### src/rtl/fifo_write_ctrl_if.sv
// Write-side bundle between the producer, the async FIFO write controller and the RAM.
// The controller takes the slave view; the producer/testbench drives through master.
interface fifo_write_ctrl_if #(
   parameter int PTR_WIDTH  = 4,
   parameter int DROP_WIDTH = 16
);
   logic                  flush;
   logic                  wr_enable;
   logic [PTR_WIDTH:0]    rd_ptr_gray;
   logic                  overflow_clr;
   logic                  fifo_wr_enable;
   logic [PTR_WIDTH-1:0]  wr_addr;
   logic [PTR_WIDTH:0]    write_ptr_gray;
   logic                  full;
   logic                  almost_full;
   logic [PTR_WIDTH:0]    wr_level;
   logic                  overflow;
   logic [DROP_WIDTH-1:0] drop_count;

   modport master (
      output flush, wr_enable, rd_ptr_gray, overflow_clr,
      input  fifo_wr_enable, wr_addr, write_ptr_gray, full, almost_full,
             wr_level, overflow, drop_count
   );

   modport slave (
      input  flush, wr_enable, rd_ptr_gray, overflow_clr,
      output fifo_wr_enable, wr_addr, write_ptr_gray, full, almost_full,
             wr_level, overflow, drop_count
   );
endinterface

### src/rtl/fifo_write_ctrl.sv
// Write-domain controller of the async FIFO: binary/Gray write pointers, read-pointer
// synchroniser, registered full/almost_full/level, flush, sticky overflow and drop counter.
module fifo_write_ctrl #(
   parameter int PTR_WIDTH   = 4,
   parameter int AF_THRESH   = 12,
   parameter int SYNC_STAGES = 2,
   parameter int DROP_WIDTH  = 16
) (
   input  logic            w_clk,
   input  logic            wreset,
   fifo_write_ctrl_if.slave bus
);
   localparam int PW = PTR_WIDTH;
   localparam logic [PW:0] AF_LVL = (PW+1)'(AF_THRESH);

   logic [PW:0]           sync_q [SYNC_STAGES];
   logic [PW:0]           rq;
   logic [PW:0]           rbin;

   logic [PW:0]           wbin_q, wbin_d;
   logic [PW:0]           wgray_q, wgray_d;
   logic [PW:0]           level_q, level_d;
   logic                  full_q, full_d;
   logic                  af_q, af_d;
   logic                  ovf_q, ovf_d;
   logic [DROP_WIDTH-1:0] drop_q, drop_d;

   logic                  wr_fire;
   logic                  set_ovf;
   logic [PW:0]           wbin_next;
   logic [PW:0]           diff;

   always_ff @(posedge w_clk or posedge wreset) begin
      if (wreset) begin
         for (int s = 0; s < SYNC_STAGES; s++) sync_q[s] <= '0;
      end else begin
         sync_q[0] <= bus.rd_ptr_gray;
         for (int s = 1; s < SYNC_STAGES; s++) sync_q[s] <= sync_q[s-1];
      end
   end

   assign rq = sync_q[SYNC_STAGES-1];

   // Gray-to-binary: each binary bit is the XOR of all Gray bits at or above it.
   generate
      for (genvar gi = 0; gi <= PW; gi++) begin : g_rbin
         assign rbin[gi] = ^rq[PW:gi];
      end
   endgenerate

   always_comb begin
      // Gated by wreset so nothing reaches the RAM while reset is held.
      wr_fire   = bus.wr_enable & ~full_q & ~bus.flush & ~wreset;
      set_ovf   = bus.wr_enable & full_q & ~bus.flush;
      wbin_next = wbin_q + {{PW{1'b0}}, wr_fire};

      wbin_d  = bus.flush ? '0 : wbin_next;
      wgray_d = wbin_d ^ (wbin_d >> 1);
      diff    = wbin_d - rbin;
      level_d = bus.flush ? '0 : diff;
      full_d  = (wgray_d == {~rq[PW:PW-1], rq[PW-2:0]});
      af_d    = (diff >= AF_LVL);

      ovf_d  = ovf_q;
      drop_d = drop_q;
      if (bus.flush) begin
         ovf_d  = 1'b0;
         drop_d = '0;
      end else begin
         if (set_ovf)                ovf_d = 1'b1;
         else if (bus.overflow_clr)  ovf_d = 1'b0;
         if (set_ovf && (drop_q != '1)) drop_d = drop_q + DROP_WIDTH'(1);
      end
   end

   always_ff @(posedge w_clk or posedge wreset) begin
      if (wreset) begin
         wbin_q  <= '0;
         wgray_q <= '0;
         level_q <= '0;
         full_q  <= 1'b0;
         af_q    <= 1'b0;
         ovf_q   <= 1'b0;
         drop_q  <= '0;
      end else begin
         wbin_q  <= wbin_d;
         wgray_q <= wgray_d;
         level_q <= level_d;
         full_q  <= full_d;
         af_q    <= af_d;
         ovf_q   <= ovf_d;
         drop_q  <= drop_d;
      end
   end

   assign bus.fifo_wr_enable = wr_fire;
   assign bus.wr_addr        = wbin_q[PW-1:0];
   assign bus.write_ptr_gray = wgray_q;
   assign bus.full           = full_q;
   assign bus.almost_full    = af_q;
   assign bus.wr_level       = level_q;
   assign bus.overflow       = ovf_q;
   assign bus.drop_count     = drop_q;
endmodule

### src/flat_wrapper.sv
// flat-port wrapper written by rule: the top's interface ports become plain ports
module fifo_write_ctrl_flat 
#(
   parameter int PTR_WIDTH   = 4,
   parameter int AF_THRESH   = 12,
   parameter int SYNC_STAGES = 2,
   parameter int DROP_WIDTH  = 16
)
  (w_clk, wreset, bus_flush, bus_wr_enable, bus_rd_ptr_gray, bus_overflow_clr, bus_fifo_wr_enable, bus_wr_addr, bus_write_ptr_gray, bus_full, bus_almost_full, bus_wr_level, bus_overflow, bus_drop_count);
  fifo_write_ctrl_if #(.PTR_WIDTH(PTR_WIDTH), .DROP_WIDTH(DROP_WIDTH)) bus_i ();
  input  logic w_clk;
  input  logic wreset;
  input wire logic [$bits(bus_i.flush)-1:0] bus_flush;
  input wire logic [$bits(bus_i.wr_enable)-1:0] bus_wr_enable;
  input wire logic [$bits(bus_i.rd_ptr_gray)-1:0] bus_rd_ptr_gray;
  input wire logic [$bits(bus_i.overflow_clr)-1:0] bus_overflow_clr;
  output wire logic [$bits(bus_i.fifo_wr_enable)-1:0] bus_fifo_wr_enable;
  output wire logic [$bits(bus_i.wr_addr)-1:0] bus_wr_addr;
  output wire logic [$bits(bus_i.write_ptr_gray)-1:0] bus_write_ptr_gray;
  output wire logic [$bits(bus_i.full)-1:0] bus_full;
  output wire logic [$bits(bus_i.almost_full)-1:0] bus_almost_full;
  output wire logic [$bits(bus_i.wr_level)-1:0] bus_wr_level;
  output wire logic [$bits(bus_i.overflow)-1:0] bus_overflow;
  output wire logic [$bits(bus_i.drop_count)-1:0] bus_drop_count;
  assign bus_i.flush = bus_flush;
  assign bus_i.wr_enable = bus_wr_enable;
  assign bus_i.rd_ptr_gray = bus_rd_ptr_gray;
  assign bus_i.overflow_clr = bus_overflow_clr;
  assign bus_fifo_wr_enable = bus_i.fifo_wr_enable;
  assign bus_wr_addr = bus_i.wr_addr;
  assign bus_write_ptr_gray = bus_i.write_ptr_gray;
  assign bus_full = bus_i.full;
  assign bus_almost_full = bus_i.almost_full;
  assign bus_wr_level = bus_i.wr_level;
  assign bus_overflow = bus_i.overflow;
  assign bus_drop_count = bus_i.drop_count;
  fifo_write_ctrl #(.PTR_WIDTH(PTR_WIDTH), .AF_THRESH(AF_THRESH), .SYNC_STAGES(SYNC_STAGES), .DROP_WIDTH(DROP_WIDTH)) u_core (.w_clk(w_clk), .wreset(wreset), .bus(bus_i));
endmodule
### config.mk
export PLATFORM = ihp-sg13g2
export DESIGN_NAME = fifo_write_ctrl_flat
export DESIGN_NICKNAME = d
export VERILOG_FILES = /design/src/rtl/fifo_write_ctrl_if.sv /design/src/rtl/fifo_write_ctrl.sv /design/src/flat_wrapper.sv
export SDC_FILE = /design/constraint.sdc
export NUM_CORES = 1
export LEC_CHECK = 0
export BUFFER_PORTS_ARGS = -buffer_cell sg13g2_buf_2
export CORE_MARGIN = 24
export CORE_UTILIZATION = 33
export DETAILED_ROUTE_END_ITERATION = 8
export HOLD_SLACK_MARGIN = 0.05
export PLACE_DENSITY = 0.49
export SYNTH_ARGS = -nofsm -noshare
export SYNTH_HDL_FRONTEND = slang
export SYNTH_SLANG_ARGS = --single-unit
### constraint.sdc
create_clock -name w_clk -period 2 [get_ports w_clk]
set_input_delay 0.1 -clock w_clk [delete_from_list [all_inputs] [get_ports w_clk]]
set_output_delay 0.1 -clock w_clk [all_outputs]
set_load 0.02 [all_outputs]
==> flow_summary.yaml <==
synth:
  synth_cells: 222
  yosysWarningCount: 1
  post_synth.cell_area_avg_um2: 18.1
  postSynthRegisterBits: 43
  synth_fp_nets: 232
  synth.lib_cells_used.distinct: 31
  synth.yosys.seq_area_share: 0.525
  synth.cell_area_um2: 4010
pwr:
  power.ir.vdd_worst_v: 0.00724
  cell_area_power_density_nw_per_um2: 367
  leakagePower_nw: 452
clock_tree:
  worstSkewPairLatency_ps: 230
  holdBufCountCts: 5
  cts.repair.resized: 0
  clk_path_buf_depth: 2
  clock_tree_from_tritoncts: "built"
  ctsRootBufferMaster: "sg13g2_buf_4"
  clock_transition_at_the_registers_of_the_reported_paths_ps: 50
  cts-htree-levels: 3
  numCtsBuffers: 9
  tritoncts_num_sinks: 43
  cts_setup_buffers: 0
sta:
  total_neg_setup_slack_ps: 0
  worst_clk_skew_ps: 4.94
  hold_violations: 0
  rsz0062_at_grt: "no"
  max_freq_mhz: 602
  fanout_violations: 0
  fin_crit_sh: 0.830
  post-route-min-period_ps: 1660
  final_report_max_slew_violation_count: 0
  max_slew.worst_pin.slew_ps: 286
  final_report_setup_violation_count: 0
  maxSlewHeadroom: 0.886
global_routing:
  grt_max_degree: 9
  first_global_vias: 1853
  wire_length_of_the_first_global_routing_pass_mm: 12.2
  global_route.overflow_total: 0
  antenna_found_initial: 0
  grtUsageTotal: 0.0446
finish:
  drive_gt1_frac: 0.199
  synthToLayoutAreaGrowth_pct: 16.8
  n_antenna_cell: 0
  fillers: 744
  final_core_utilization: 0.403
  finalNetCount: 303
floorplan:
  floorplan.die_area_um2: 25000
  tapcell.inserted: 0
  initial_utilization: 0.345
  die_x_um: 158
  std_cell_rows: 28
  ioPinCount: 44
  fp.coreArea_um2: 11600
  die_y_um: 158
setup_path:
  critPathLaunchType: "flip-flop"
  setup.worst_path.class: "flip-flop to flip-flop"
  critical_path_arrival_ps: 1760
  timing.critical_path.to_type: "flip-flop"
  r2r_setup_slk_ps: 340
  critPathMaxFanout: 7
  critical_path_required_ps: 2100
routing:
  drt_pre_antenna_iters: 4
  detail_route.drc_violations: 0
  final_antenna_net_count: 0
  drt-wirelength-per-cell_um: 25.5
  routed-via-count: 1725
  detailed_route_wire_length_mm: 7.55
  detailed_route_iter0_violations: 83
  number_of_vias_per_cell: 5.83
hold_path:
  holdCritPathClass: "primary input to flip-flop"
placement:
  place.detailed.hpwl_mm: 5.89
  port-buffer-count: 43
  finalWeightedCongestion: 0.478
run:
  cap_viol_max_count: 0
run_status:
  outcome: "finished, final reports clean"
## cell type report
type / count / area, um2 / share of cell area
Timing Repair Buffer: 69 / 624 / 0.133
Clock buffer: 9 / 131 / 0.0279
Multi-Input combinational cell: 160 / 1740 / 0.371
Sequential cell: 43 / 2110 / 0.450
Clock inverter: 5 / 27.2 / 0.00581
Inverter: 10 / 56.2 / 0.0120
## stage by stage
step	setup WS [ps]	power (W)	hold slack, ps	area (um2)	std cells
2_1_floorplan	523	0.00131	132	4010	222
4_1_cts	299	0.00174	65.7	4680	296
3_3_place_gp	311	0.00137	184	4450	277
5_1_grt	168	0.00179	79.5	4680	296
6_report	339	0.00172	76.0	4680	296
3_5_place_dp	306	0.00136	184	4450	277
## flip-flops by register name (all words and copies together), names as in the netlist
name,cells
u_core.bus.wr_level,5
u_core.sync_q,5
u_core.rq,5
u_core.bus.drop_count,16
u_core.bus.overflow,1
u_core.wbin_q,5
u_core.bus.almost_full,1
u_core.bus.write_ptr_gray,4
u_core.bus.full,1
## logic make-up after synthesis
kind of cell              share of synthesized area
buffers and inverters                        0.0407
DFF                                           0.525
and+or+nand+nor                               0.210
muxes                                        0.0226
xor gates and xnor gates                      0.134
AOI/OAI and AO/OA                            0.0674
## cells in the mapped netlist, drive strengths merged
cell type / number / area, um2
or4: 1 / 16.3
a21oi: 11 / 111
and4: 4 / 58.1
nor2: 34 / 247
o21ai: 7 / 63.5
nand4: 4 / 43.5
nand3: 5 / 45.4
xor2: 16 / 232
nand2: 14 / 102
nor4: 6 / 87.1
nor3: 9 / 81.6
or2: 3 / 29.0
or3: 1 / 12.7
inv: 10 / 56.2
and3: 3 / 38.1
nand2b: 4 / 36.3
buf: 9 / 107
nor2b: 4 / 36.3
dfrbpq: 43 / 2110
a21o: 3 / 38.1
mux2: 5 / 90.7
xnor2: 21 / 305
a221oi: 4 / 58.1
and2: 1 / 9.07
## metal layers
| layer | vias up | wire length [um] | track usage |
|---|---|---|---|
| Metal1 | 929 | - | - |
| Metal2 | 784 | 4030 | 0.112 |
| Metal3 | 12 | 3450 | 0.0712 |
| Metal4 | 0 | 64 | 0 |
| Metal5 | - | 0 | 0 |
## worst max-delay path, stage by stage, from the launching register on
cell             delay (ps)
sg13g2_dfrbpq_1         260
sg13g2_inv_1            130
sg13g2_nor4_1           290
sg13g2_xnor2_1          150
sg13g2_or2_2            130
sg13g2_inv_2             50
sg13g2_buf_1            130
sg13g2_mux2_1           150
sg13g2_xnor2_1          120
sg13g2_nor4_2           130
## final timing paths
path,startpoint,end,cells past startpoint
worst max-delay path,u_core.wbin_q[2]$_DFF_PP0_,u_core.bus.full$_DFF_PP0_,9
worst min-delay path,bus_overflow_clr,u_core.bus.overflow$_DFFE_PP0P_,3
worst max register to register,u_core.wbin_q[2]$_DFF_PP0_,u_core.bus.full$_DFF_PP0_,9
worst min register to register,u_core.sync_q[6]$_DFF_PP0_,u_core.rq[1]$_DFF_PP0_,0
max in group asynchronous,wreset,u_core.bus.wr_level[4]$_DFF_PP0_,4
min in group asynchronous,wreset,u_core.bus.wr_level[1]$_DFF_PP0_,2
## report_power, final
part           internal (W)  switching (W)
Clock              0.000173       0.000194
Sequential          0.00119     0.00000983
Combinational     0.0000660      0.0000894
## placed cells by master (no fill, tap or decap), drive strengths merged, types with 6 or more instances in the layout
| master | synthesis | layout |
|---|---|---|
| nor3 | 9 | 9 |
| dfrbpq | 43 | 43 |
| buf | 9 | 73 |
| xnor2 | 21 | 21 |
| a21oi | 11 | 11 |
| nand2 | 14 | 14 |
| xor2 | 16 | 16 |
| inv | 10 | 15 |
| nor4 | 6 | 6 |
| o21ai | 7 | 7 |
| nor2 | 34 | 34 |
Power figures use the tool's default switching activity.
